<file path="config.mk">
export PLATFORM = asap7
export DESIGN_NAME = instr_fetch_unit
export DESIGN_NICKNAME = d
export VERILOG_FILES = /design/src/rtl/cpu_pkg.sv /design/src/rtl/instr_fetch_unit.sv
export SDC_FILE = /design/constraint.sdc
export NUM_CORES = 1
export LEC_CHECK = 0
export BUFFER_PORTS_ARGS = -buffer_cell BUFx2_ASAP7_75t_R
export CORE_UTILIZATION = 46
export CORNER = BC
export CTS_CLUSTER_DIAMETER = 25
export CTS_CLUSTER_SIZE = 28
export DETAILED_ROUTE_END_ITERATION = 10
export PLACE_DENSITY = 0.78
export SYNTH_ARGS = -nofsm -noshare
export SYNTH_HDL_FRONTEND = slang
export SYNTH_SLANG_ARGS = --single-unit
</file>
<file path="constraint.sdc">
# times in ps, capacitances in fF
create_clock -name clk -period 210 [get_ports clk]
set_input_delay 10.5 -clock clk [delete_from_list [all_inputs] [get_ports clk]]
set_output_delay 10.5 -clock clk [all_outputs]
set_load 1 [all_outputs]
</file>
<file path="src/rtl/cpu_pkg.sv">
// Shared CPU definitions: opcode constants, instruction field positions
// and the fetch-unit state encoding.
package cpu_pkg;

  localparam int OPCODE_W = 4;

  localparam logic [OPCODE_W-1:0] OP_ADD  = 4'h0;
  localparam logic [OPCODE_W-1:0] OP_SUB  = 4'h1;
  localparam logic [OPCODE_W-1:0] OP_HALT = 4'hF;

  // Instruction layout: opcode[19:16], operand A[15:8], operand B[7:0]
  localparam int OPC_MSB = 19;
  localparam int OPC_LSB = 16;
  localparam int A_MSB   = 15;
  localparam int A_LSB   = 8;
  localparam int B_MSB   = 7;
  localparam int B_LSB   = 0;

  typedef enum logic [1:0] {
    IDLE = 2'd0,
    RUN  = 2'd1,
    DONE = 2'd2
  } fetch_state_e;

endpackage

</file>
<file path="src/rtl/instr_fetch_unit.sv">
// Pipeline IF stage. Presents PC to a combinational instruction memory,
// captures the returned word into the IF/ID register with its PC and a
// valid bit, and handles stall / flush / branch redirect plus start/halt
// sequencing of a program run.
//
// Ports:
//   clk, rst             clock, synchronous active-high reset
//   start                pulse: begin or restart a run (IDLE/DONE only)
//   stall                hold PC and IF/ID
//   flush                squash the word captured this cycle
//   redirect_en/_pc      taken branch: load PC from redirect_pc
//   imem_addr            address to instruction memory (= PC)
//   imem_instr           word from memory, same cycle
//   if_id_instr/_pc      registered instruction and its PC
//   if_id_valid          IF/ID holds a real instruction
//   busy, done           state decode: RUN, DONE
module instr_fetch_unit
  import cpu_pkg::*;
#(
  parameter int                 ADDR_W    = 8,
  parameter int                 INSTR_W   = 20,
  parameter logic [ADDR_W-1:0]  RESET_PC  = '0,
  parameter logic [ADDR_W-1:0]  LAST_ADDR = '1
) (
  input  logic               clk,
  input  logic               rst,
  input  logic               start,
  input  logic               stall,
  input  logic               flush,
  input  logic               redirect_en,
  input  logic [ADDR_W-1:0]  redirect_pc,
  output logic [ADDR_W-1:0]  imem_addr,
  input  logic [INSTR_W-1:0] imem_instr,
  output logic [INSTR_W-1:0] if_id_instr,
  output logic [ADDR_W-1:0]  if_id_pc,
  output logic               if_id_valid,
  output logic               busy,
  output logic               done
);

  fetch_state_e       state_q, state_d;
  logic [ADDR_W-1:0]  pc_q, pc_d;
  logic [INSTR_W-1:0] instr_q, instr_d;
  logic [ADDR_W-1:0]  ifpc_q, ifpc_d;
  logic               valid_q, valid_d;

  logic [OPCODE_W-1:0] opcode;
  logic                halt_hit;

  assign opcode = imem_instr[OPC_MSB:OPC_LSB];

  // A flushed HALT is a squashed word and must not end the run.
  assign halt_hit = (pc_q == LAST_ADDR) || ((opcode == OP_HALT) && !flush);

  always_comb begin
    state_d = state_q;
    pc_d    = pc_q;
    instr_d = instr_q;
    ifpc_d  = ifpc_q;
    valid_d = valid_q;

    unique case (state_q)
      IDLE: begin
        valid_d = 1'b0;
        if (start) begin
          state_d = RUN;
          pc_d    = RESET_PC;
        end
      end

      RUN: begin
        if (redirect_en) begin
          pc_d    = redirect_pc;
          valid_d = 1'b0;
        end else if (!stall) begin
          instr_d = imem_instr;
          ifpc_d  = pc_q;
          valid_d = !flush;
          if (halt_hit) begin
            state_d = DONE;
          end else begin
            pc_d = pc_q + ADDR_W'(1);
          end
        end
      end

      DONE: begin
        if (start) begin
          state_d = RUN;
          pc_d    = RESET_PC;
          valid_d = 1'b0;
        end else if (!stall) begin
          valid_d = 1'b0;
        end
      end

      default: begin
        state_d = IDLE;
        pc_d    = RESET_PC;
        valid_d = 1'b0;
      end
    endcase
  end

  always_ff @(posedge clk) begin
    if (rst) begin
      state_q <= IDLE;
      pc_q    <= RESET_PC;
      instr_q <= '0;
      ifpc_q  <= '0;
      valid_q <= 1'b0;
    end else begin
      state_q <= state_d;
      pc_q    <= pc_d;
      instr_q <= instr_d;
      ifpc_q  <= ifpc_d;
      valid_q <= valid_d;
    end
  end

  assign imem_addr   = pc_q;
  assign if_id_instr = instr_q;
  assign if_id_pc    = ifpc_q;
  assign if_id_valid = valid_q;
  assign busy        = (state_q == RUN);
  assign done        = (state_q == DONE);

endmodule

</file>
# After elaboration in Yosys (flattened, before gate mapping)
# Index checks and enable logic that the tools add are counted.
# Widths: inputs -> output; s select.
totals:
  ff_bits: 39
  latchBits: 0
  ramBits: 0
  romBits: 0
  out_inout_bits: 39
  mem_count: 0
op_classes:
  addsub: 1
  multipliers: 0
  n_div: 0
  magnitude_cmp: 0
  n_eq_ne: 11
  shifts: 0
  mux: 15
  bitwise: 2
  reduce_logical: 9
op_table:
  columns: ["operator", "n"]
  rows:
  - ["$mux 8", 4]
  - ["$pmux 8 s2", 1]
  - ["$ne 3x3->1 const B", 3]
  - ["$add 8x1->8 const B", 1]
  - ["$eq 8x8->1 const B", 1]
  - ["$mux 2", 4]
  - ["$reduce_and 3->1", 2]
  - ["$eq 4x4->1 const B", 1]
  - ["$mux 1", 4]
  - ["$ne 2x1->1 const B", 2]
  - ["$ne 2x2->1 const B", 2]
  - ["$pmux 2 s2", 1]
  - ["$reduce_and 4->1", 1]
  - ["$eq 2x1->1 const B", 1]
  - ["$eq 2x2->1 const B", 1]
  - ["$logic_not 2->1", 1]
  - ["$not 1->1", 2]
  - ["$pmux 1 s2", 1]
  - ["$reduce_and 2->1", 1]
  - ["$reduce_or 2->1", 1]
  - ["$logic_and 1x1->1", 1]
  - ["$logic_not 1->1", 1]
  - ["$logic_or 1x1->1", 1]

# Longest topological paths before layout
# Gate-level depths: netlist (run 1).
logic_depth:
  depth_word: 7
  mapped_depth: 6
  depth_no_buf: 5

# Worst setup path after synthesis (run 1)
# Ideal clock, no wire load.
synth_timing:
  kind: "register -> register"
  from: "register pc_q[0], in the netlist imem_addr[0]"
  to: "register pc_q[5], in the netlist imem_addr[5]"
  setup_time_ps: 10.1
  t_arrival_ps: 193.6
  required_time_ps: 199.9
  path_slack_ps: 6.3
  stages_incl_launch_ff: 7
  n_path_buf: 1
  path_cell_list: "DFFHQNx1 > OR3x2 > OR4x1 > AO32x1 > BUFx6f > AO21x1 > OA211x2"
synth_via:
  elab_chain_len: 5
synth_rtl:
  columns: ["element", "line", "rtl"]
  rows:
  - ["start, declared", "instr_fetch_unit.sv:42", "logic [ADDR_W-1:0] pc_q, pc_d;"]
  - ["start signal, assigned", "instr_fetch_unit.sv:114", "pc_q <= pc_d;"]
  - ["$add 8x1->8", "instr_fetch_unit.sv:82", "pc_d = pc_q + ADDR_W'(1);"]
  - ["$mux 8", "instr_fetch_unit.sv:79", "if (halt_hit) begin"]
  - ["$mux 8", "instr_fetch_unit.sv:75", "end else if (!stall) begin"]
  - ["$mux 8", "instr_fetch_unit.sv:72", "if (redirect_en) begin"]
  - ["$pmux 8 s2", "instr_fetch_unit.sv:62", "unique case (state_q)"]
# Several ways; a longest one is shown, not always the timed one. The select of a mux whose other input is x is not followed.
# A chain may end at the register's enable or synchronous reset.

# Final worst setup path (run 1)
layout_timing:
  from: "register pc_q[2], in the netlist imem_addr[2]"
  to: "register pc_q[2], in the netlist imem_addr[2]"
# Same word-level chain as after synthesis.

==> run_results.csv, run 1 <==
group,metric,value,unit
routing,dr_wl_m4,88,µm
synthesis,synthCells,218,
die,io_pins,73,
critical_path,crit_chain,"OR3x2, OR4x1, AO32x1, INVx1, OA211x2",
routing,num_vias,2233,
die,die_area,92.2,µm²
routing,drt_iter0_markers,30,
timing,rsz0062_at_grt,"false",
die,die_w,9.60,µm
pwr,p_int,0.435,mW
global_routing,grt_pass1_vias,2110,
placement,place_congestion,0.505,
synthesis,synth-async-reset-ratio,0,%
die,initial_utilization,48.3,%
pwr,swShare,24.8,%
global_routing,grt_pass1_wl,901,µm
routing,wl_m3,230,µm
synthesis,ys_warn_count,1,
finish,nets,355,
clock_tree,cts.sinks,39,
die,die_h,9.60,µm
clock_tree,cts_made_buffers,5,
pwr,p_per_area,16000,mW/mm²
pwr,vdd.ir_drop.worst,3500,µV
timing,post-route-period-util,91.8,%
timing,worst_pin_slew,74.9,ps
synthesis,ys_ff_latch,39,
min_path,hp-class,"in2reg",
clock_tree,cts_setup_buffers,0,
timing,timing.setup.tns,0,ps
timing,slew_headroom,76.6,%
critical_path,crit_path_max_fanout,9,
critical_path,required,242,ps
placement,dp_hpwl,395,µm
critical_path,slowest_delay,43,ps
clock_tree,cts_tree,"done",
pwr,p_total,0.578,mW
routing,viasPerCell,5.95,
routing,final_antenna_net_count,0,
timing,fmax,5.19,GHz
clock_tree,clock_latency,38,ps
pwr,p_sw,0.143,mW
synthesis,syn-mean-instance-area,0.122,µm²
clock_tree,clk_pin_slew_worst_paths,25,ps
timing,hold_viol_final,0,
finish,area_growth,35.4,%
timing,slew_violations,0,
finish,drive_gt1_share,55.1,%
synthesis,ys_seq_area_share,42.8,%
die,fp-row-count,27,
critical_path,start_kind,"flop",
global_routing,overflow,0,
global_routing,grt_max_degree,40,
critical_path,critPathKind,"reg2reg",
timing,clock_skew,3.14,ps
routing,wl_m2,210,µm
pwr,combPwrFrac,19.1,%
synthesis,synth_ff_type,"DFFHQNx1",
finish,n_antenna_cell,0,
critical_path,crit_arrival,225,ps
routing,wire_per_inst,1.48,µm
global_routing,track_usage,7.58,%
clock_tree,htree_levels,2,
timing,layout_min_cycle_time,193,ps
pwr,p_seq_share,52.6,%
clock_tree,clock_path_buffers,2,
flow_run,drv_cap,0,
pwr,power.leakage,22.9,nW
synthesis,synth_area,26.6,µm²
routing,first_pass_iters,2,
routing,remaining_drc_errors,0,
critical_path,end_kind,"flop",
critical_path,crit_path_top_delay_cell,"DFFHQNx1",
timing,setup_viol,0,
pwr,power_frac_clock,28.3,%
routing,finalWirelength,554,µm
die,core_region_area,55.1,µm²
outcome,outcome,"finished clean",
clock_tree,root_buffer,"BUFx2",
synthesis,synth_nets,252,
placement,port_buffers,72,
synthesis,yosysUniqueCellTypes,23,
==> power groups by stage <==
| stage | logic, mW | clock network [mW] | registers (mW) |
|---|---|---|---|
| 6_report | 0.111 | 0.163 | 0.304 |
| 5_1_grt | 0.116 | 0.174 | 0.305 |
| 4_1_cts | 0.109 | 0.166 | 0.304 |
| 3_5_place_dp | 0.0997 | 0 | 0.315 |
| 3_3_place_gp | 0.0993 | 0 | 0.315 |
| 2_1_floorplan | 0.0657 | 0 | 0.315 |
==> through the flow <==
stage	area, µm²	std cells	util (%)	worst slack [ps]	hold slack, ps
detailed placement	33.4	342	60.6	14.1	33.0
CTS	35.7	371	64.8	17.8	1.23
floorplan	26.6	218	-	6.31	21.6
global route	36.0	375	65.3	13.3	0.0479
global placement	33.4	342	60.6	18.0	33.0
finish	36.0	375	65.3	17.2	2.20
==> cell usage after synthesis (2+ instances only) <==
| cell | number | area share [%] |
|---|---|---|
| NAND2x1 | 29 | 9.5 |
| AND3x1 | 4 | 1.3 |
| DFFHQNx1 | 39 | 43 |
| OA211x2 | 38 | 17 |
| AO21x1 | 11 | 3.6 |
| AO32x1 | 2 | 0.88 |
| NOR2x1 | 5 | 1.6 |
| INVx1 | 45 | 7.4 |
| BUFx2 | 11 | 3.0 |
| OA21x2 | 8 | 3.1 |
| OR3x1 | 3 | 0.99 |
| AND2x2 | 7 | 2.3 |
| OR2x2 | 6 | 2.0 |
==> cells in the final DEF (no fill, tap or decap) <==
master and n:
INVx1 45, XNOR2x2 1, OAI22x1 1, OR3x1 3
BUFx6f 1, AO32x1 2, NAND2x1 29, OR4x1 1
DFFHQNx1 39, BUFx12 1, AND3x1 4, OR2x2 6
NOR2x1 5, OAI21x1 1, AO22x1 1, AND2x2 7
BUFx3 9, AO21x1 11, OR3x2 1, XOR2x2 1
OR5x1 1, BUFx4f 1, OA21x2 8, OA211x2 38
AND4x1 1, BUFx2 103
==> critical path: cells and delay by family (launching register included) <==
| kind | cells | cell delay [ps] |
|---|---|---|
| AO/OA/AOI/OAI | 2 | 62 |
| AND/OR/NAND/NOR | 2 | 57 |
| flip-flops | 1 | 43 |
| buffers and inverters | 1 | 23 |
==> per-layer routing <==
layer  part of all wire [%]  global-route usage, %
M4                       16                   4.01
M6                        0                      0
M3                       42                   13.3
M5                      4.3                   2.62
M2                       38                   17.4
M7                        0                      0
==> sequential cells by signal, indices dropped and copies added (netlist names) <==
register     flops
state_q          2
imem_addr        8
if_id_valid      1
if_id_pc         8
if_id_instr     20
==> cell type report <==
| cell class | count | area, µm² |
|---|---|---|
| Clock buffer | 7 | 0.714 |
| Tap cell | 54 | 1.57 |
| Timing Repair Buffer | 108 | 8.08 |
| Sequential cell | 39 | 11.4 |
| Inverter | 45 | 1.97 |
| Multi-Input combinational cell | 122 | 12.3 |
| Fill cell | 287 | 19.1 |
==> path summary, 6_finish.rpt <==
path                               startpoint              to  slack [ps]  depth (start not counted)
worst max-delay path             imem_addr[2]    imem_addr[2]          17                          5
worst min-delay path            imem_instr[9]  if_id_instr[9]           2                          3
worst max register to register   imem_addr[2]    imem_addr[2]          17                          5
worst min register to register     state_q[0]      state_q[0]          53                          1
==> logic make-up (layout without fill, tap and decap cells) <==
family / after synthesis / in the layout / share of synthesized area [%]
XOR/XNOR: 2 / 2 / 1.21
AND/OR/NAND/NOR: 58 / 58 / 19.4
flip-flops: 39 / 39 / 42.8
AO/OA/AOI/OAI: 62 / 62 / 25.7
buffers and inverters: 57 / 160 / 11.0
==> repair_timing <==
item                      CTS  global route
resized for setup           0             0
hold endpoints to repair   21             4
hold buffers               22             4
Power figures use the tool's default switching activity.
==> inputs of run 2 (changes only) <==
- CORE_ASPECT_RATIO: default -> 0.75
- CORE_UTILIZATION: 46 -> 51
- HOLD_SLACK_MARGIN: default -> 3.0
- PLACE_DENSITY: 0.78 -> 0.81
- clock period: 210 -> 220 ps (I/O delays scaled with it)
==> run 2 against run 1 <==
Compared with the run above:
- final area rose by 1.9%
- routed wire length rose by 9.2%
- clock-buffer cell count increased by 1
- worst hold slack better by 2.6 ps
- global-route usage increased by 1.3 points
- combinational power is essentially flat
- fmax decreased by 2.6%
- register-to-register slack better by 5 ps
- via count up 6.0%
==> run_results.csv, run 2 (same netlist as run 1, synthesis figures left out) <==
group,metric,value,unit
routing,finalWirelength,605,µm
finish,n_antenna_cell,0,
finish,area_growth,37.9,%
die,io_pins,73,
timing,fmax,5.05,GHz
timing,slew_violations,0,
clock_tree,clk_pin_slew_worst_paths,27,ps
critical_path,critPathKind,"reg2reg",
clock_tree,htree_levels,2,
global_routing,track_usage,8.87,%
routing,final_antenna_net_count,0,
routing,viasPerCell,6.25,
placement,dp.cells,331,
clock_tree,cts.sinks,39,
routing,wire_per_inst,1.60,µm
clock_tree,cts_setup_buffers,0,
timing,post-route-period-util,90.0,%
finish,layout_common_cells,"BUFx2 (119), INVx1 (45), DFFHQNx1 (39)",
clock_tree,clock_latency,39,ps
critical_path,end_kind,"flop",
timing,hold_viol_final,0,
finish,final_common_cell,"BUFx2",
timing,clock_skew,3.88,ps
routing,num_vias,2368,
min_path,min-delay-start,"imem_instr[17]",
timing,worst_pin_slew,129,ps
critical_path,crit_path_max_fanout,7,
clock_tree,cts_resized,0,
min_path,worstHoldPathCells,3,
die,core_region_area,49.1,µm²
outcome,outcome,"finished clean",
critical_path,worstRegToRegCells,6,
clock_tree,clock_path_buffers,2,
routing,drt_iter0_markers,76,
timing,setup_viol,0,
critical_path,reg2reg_from,"imem_addr[2]",
die,initial_utilization,54.2,%
finish,drive_gt1_share,57.0,%
critical_path,required,251,ps
die,die_area,85.3,µm²
placement,dp_hpwl,418,µm
placement,place_congestion,0.557,
timing,rsz0062_at_grt,"false",
clock_tree,cts_made_buffers,5,
timing,layout_min_cycle_time,198,ps
pwr,p_per_area,15300,mW/mm²
global_routing,grt_pass1_wl,981,µm
global_routing,grt_max_degree,33,
routing,first_pass_iters,4,
die,fp-row-count,22,
finish,nets,368,
clock_tree,cts_tree,"done",
die,die_w,10.3,µm
finish,fin_cells,379,
finish,largest_reg_flops,20,
finish,final_area,36.7,µm²
global_routing,grt_pass1_vias,2283,
critical_path,crit_arrival,229,ps
pwr,power.leakage,23.4,nW
clock_tree,cts.hold.buffers_added,39,
min_path,hp-class,"in2reg",
critical_path,r2r_slack,22,ps
pwr,vdd.ir_drop.worst,6010,µV
global_routing,overflow,0,
timing,timing.setup.tns,0,ps
min_path,timing.hold.worst_endpoint,"if_id_instr[17]",
placement,place_area,33.0,µm²
timing,slew_headroom,59.7,%
routing,remaining_drc_errors,0,
critical_path,r2r_end,"imem_addr[1]",
placement,port_buffers,72,
die,die_h,8.25,µm
critical_path,start_kind,"flop",
clock_tree,root_buffer,"BUFx2",
flow_run,drv_cap,0,
-- run 2: how the worst max path moves through the flow --
stage,startpoint,to,slack [ps],cells after the start
floorplan,imem_addr[0],imem_addr[5],16,6
global placement,imem_addr[2],imem_addr[0],25,6
detailed placement,imem_addr[2],imem_addr[3],23,6
CTS,imem_addr[2],imem_addr[3],23,6
global route,imem_addr[2],imem_addr[1],16,6
finish,imem_addr[2],imem_addr[1],22,6
-- run 2: per-layer routing --
| layer | GRT usage (%) | up-vias | wire length, µm |
|---|---|---|---|
| M7 | 0 | - | 0 |
| M6 | 0 | 0 | 0 |
| M5 | 3.66 | 0 | 36 |
| M4 | 3.93 | 46 | 70 |
| M3 | 17.0 | 164 | 274 |
| M2 | 18.9 | 1209 | 223 |
| M1 | - | 949 | - |
-- run 2: power breakdown --
part | switching [mW] | leakage (nW) | internal [mW] | total [mW]
clock | 0.0861 | 0.533 | 0.0729 | 0.159
combinational | 0.0470 | 16.5 | 0.0650 | 0.112
sequential | 0.00852 | 6.39 | 0.282 | 0.290
-- run 2: cell type report --
class                           count  area, µm²
Fill cell                         276       12.4
Tap cell                           44       1.28
Sequential cell                    39       11.4
Multi-Input combinational cell    122       12.3
Inverter                           45       1.97
Timing Repair Buffer              121       9.01
Clock buffer                        8      0.744
-- run 2: stage by stage --
step | util (%) | setup WS [ps] | hold slack [ps] | total power, mW
after floorplan | - | 16.3 | 22.1 | 0.364
after global placement | 67.3 | 24.8 | 33.4 | 0.396
after detailed placement | 67.3 | 22.8 | 33.5 | 0.397
after CTS | 74.6 | 23.4 | 3.24 | 0.560
after global routing | 74.7 | 16.2 | 3.08 | 0.576
final | 74.7 | 22.0 | 4.78 | 0.561
-- run 2: critical path: stages (launching register included) --
cell      delay [ps]
DFFHQNx1          44
OR3x2             31
OR4x1             32
AO32x1            34
BUFx3             24
NOR2x1             8
OA21x2            15
==> inputs of run 3 (changes only) <==
- ABC_AREA: default -> 1
- CORE_UTILIZATION: 51 -> 52
==> run 3 against run 2 <==
Compared with the run above:
- combinational power rose by 23%
- area after synthesis rose by 9.6%
- register-to-register slack improved by 10 ps
- fmax rose by 5.5%
- worst setup slack improved by 10 ps
- critical path type unchanged
- critical endpoint is now imem_addr[4]
- largest power group unchanged
==> run_results.csv, run 3 <==
group,metric,value,unit
timing,clock_skew,4.16,ps
min_path,worstHoldPathCells,4,
die,die_h,8.49,µm
finish,nets,374,
critical_path,r2r_end,"imem_addr[4]",
synthesis,synth.most_common_cell,"OA21x2",
critical_path,worstRegToRegCells,7,
finish,ff_latch_area,11.4,µm²
critical_path,critPathKind,"reg2reg",
finish,layout_common_cells,"BUFx2 (109), OA21x2 (60), INVx1 (43)",
finish,n_antenna_cell,0,
global_routing,grt_pass1_vias,2360,
synthesis,synth-async-reset-ratio,0,%
routing,wire_per_inst,1.53,µm
min_path,hp-class,"in2reg",
synthesis,syn-mean-instance-area,0.123,µm²
synthesis,synthTopCellsByCount,"OA21x2 (60), INVx1 (43), DFFHQNx1 (39), NOR2x1 (20), OAI21x1 (15)",
timing,layout_min_cycle_time,188,ps
clock_tree,clock_path_buffers,2,
finish,largest_reg_flops,20,
placement,pre_cts_ws,40.2,ps
pwr,vdd.ir_drop.worst,5220,µV
synthesis,synthCells,237,
clock_tree,cts.sinks,39,
finish,final_common_cell,"BUFx2",
timing,rsz0062_at_grt,"false",
global_routing,track_usage,8.41,%
synthesis,yosysUniqueCellTypes,21,
placement,dp_hpwl,433,µm
routing,final_antenna_net_count,0,
clock_tree,cts_made_buffers,5,
timing,slew_headroom,74.7,%
die,die_area,90.3,µm²
critical_path,crit_path_max_fanout,8,
timing,hold_viol_final,0,
clock_tree,cts_tree,"done",
die,core_region_area,53.3,µm²
routing,first_pass_iters,3,
routing,remaining_drc_errors,0,
clock_tree,root_buffer,"BUFx2",
placement,port_buffers,72,
synthesis,yosys-top-cells-area,"DFFHQNx1 (39%), OA21x2 (21%), INVx1 (6.5%)",
timing,slew_violations,0,
die,fp-row-count,23,
critical_path,reg2reg_from,"state_q[0]",
timing,setup_viol,0,
critical_path,r2r_slack,32,ps
min_path,min-delay-start,"redirect_pc[0]",
flow_run,drv_cap,0,
timing,fmax,5.33,GHz
critical_path,end_kind,"flop",
timing,worst_pin_slew,80.9,ps
timing,fin_ws,32.3,ps
synthesis,ys_seq_area_share,39.0,%
routing,viasPerCell,5.94,
routing,finalWirelength,593,µm
routing,drt_iter0_markers,48,
clock_tree,clk_pin_slew_worst_paths,29,ps
outcome,outcome,"finished clean",
routing,num_vias,2300,
global_routing,grt_pass1_wl,974,µm
critical_path,start_kind,"flop",
global_routing,grt_max_degree,30,
critical_path,required,256,ps
die,initial_utilization,54.7,%
synthesis,synth_ff_type,"DFFHQNx1",
synthesis,synth_area,29.2,µm²
finish,fin_cells,387,
placement,place_congestion,0.519,
timing,post-route-period-util,85.3,%
synthesis,ys_ff_latch,39,
finish,area_growth,30.8,%
finish,fill_cells,313,
critical_path,crit_arrival,223,ps
synthesis,synth_nets,271,
global_routing,overflow,0,
timing,timing.setup.tns,0,ps
placement,dp.cells,347,
pwr,p_per_area,15700,mW/mm²
finish,multi_input_area,14.5,µm²
die,die_w,10.6,µm
synthesis,netlist.area_leader.share,39.0,%
die,io_pins,73,
finish,drive_gt1_share,56.3,%
clock_tree,clock_latency,40,ps
min_path,timing.hold.worst_endpoint,"imem_addr[0]",
synthesis,ys_warn_count,1,
clock_tree,htree_levels,2,
synthesis,synth_top_area_cell,"DFFHQNx1",
pwr,power.leakage,23.3,nW
clock_tree,cts_resized,0,
-- run 3: changes by cell type in the layout (fill, tap and decap cells not counted), moves of 14 or more --
| cell | change |
|---|---|
| OA21x2 | +52 |
| OA211x2 | -36 |
| NAND2x1 | -17 |
| NOR2x1 | +15 |
| OAI21x1 | +14 |
-- run 3: timing repair --
action | 4_1_cts | 5_1_grt
endpoints found under the hold margin | 28 | 0
setup buffers | 0 | 0
hold buffers | 32 | 0
-- run 3: critical path, stage by stage (launching register included) --
cell and delay (ps):
DFFHQNx1 55, NOR2x2 20, NAND2x1 21, OAI21x1 13
AOI21x1 36, NAND2x1 13, AOI21x1 10, BUFx2 14
-- run 3: layout make-up --
| class | count | area share [%] |
|---|---|---|
| Multi-Input combinational cell | 139 | 38.1 |
| Sequential cell | 39 | 29.8 |
| Timing Repair Buffer | 108 | 20.9 |
| Inverter | 47 | 5.54 |
| Tap cell | 46 | 3.52 |
| Clock buffer | 7 | 1.87 |
| Clock inverter | 1 | 0.191 |
-- run 3: how the worst max path moves through the flow --
stage               start             end  slack (ps)  cells after the start
2_1_floorplan  state_q[0]  if_id_instr[0]          50                      7
3_3_place_gp   state_q[0]    imem_addr[1]          43                      6
3_5_place_dp   state_q[0]    imem_addr[1]          40                      6
4_1_cts        state_q[0]    imem_addr[4]          34                      7
5_1_grt        state_q[0]    imem_addr[4]          23                      7
6_report       state_q[0]    imem_addr[4]          32                      7
-- run 3: cells by family after synthesis --
| family | after synthesis | synth area share, % |
|---|---|---|
| compound gates | 94 | 34.1 |
| simple gates | 42 | 14.1 |
| xor+xnor | 3 | 1.65 |
| buf+inv | 59 | 11.2 |
| flops | 39 | 39.0 |
-- run 3: routing by layer --
metal	GRT usage (%)	wire length (µm)	up-vias
M1	-	-	957
M2	17.6	232	1172
M3	16.3	260	129
M4	4.21	70	42
M5	2.99	29	0
M6	0	0	0
M7	0	0	-
-- run 3: metrics by stage --
| step | area, µm² | utilization, % | hold slack (ps) | power, mW |
|---|---|---|---|---|
| final | 38.1 | 71.5 | 5.18 | 0.598 |
| after global routing | 38.1 | 71.5 | 3.59 | 0.613 |
| after CTS | 38.1 | 71.5 | 4.80 | 0.600 |
| after detailed placement | 35.0 | 65.7 | 21.8 | 0.428 |
| after global placement | 35.0 | 65.7 | 21.3 | 0.427 |
| after floorplan | 29.2 | - | 5.73 | 0.394 |
-- run 3: power by group --
part	internal, mW	switching, mW	total (mW)
Sequential	0.284	0.00808	0.292
Clock	0.0750	0.0931	0.168
Combinational	0.0712	0.0666	0.138
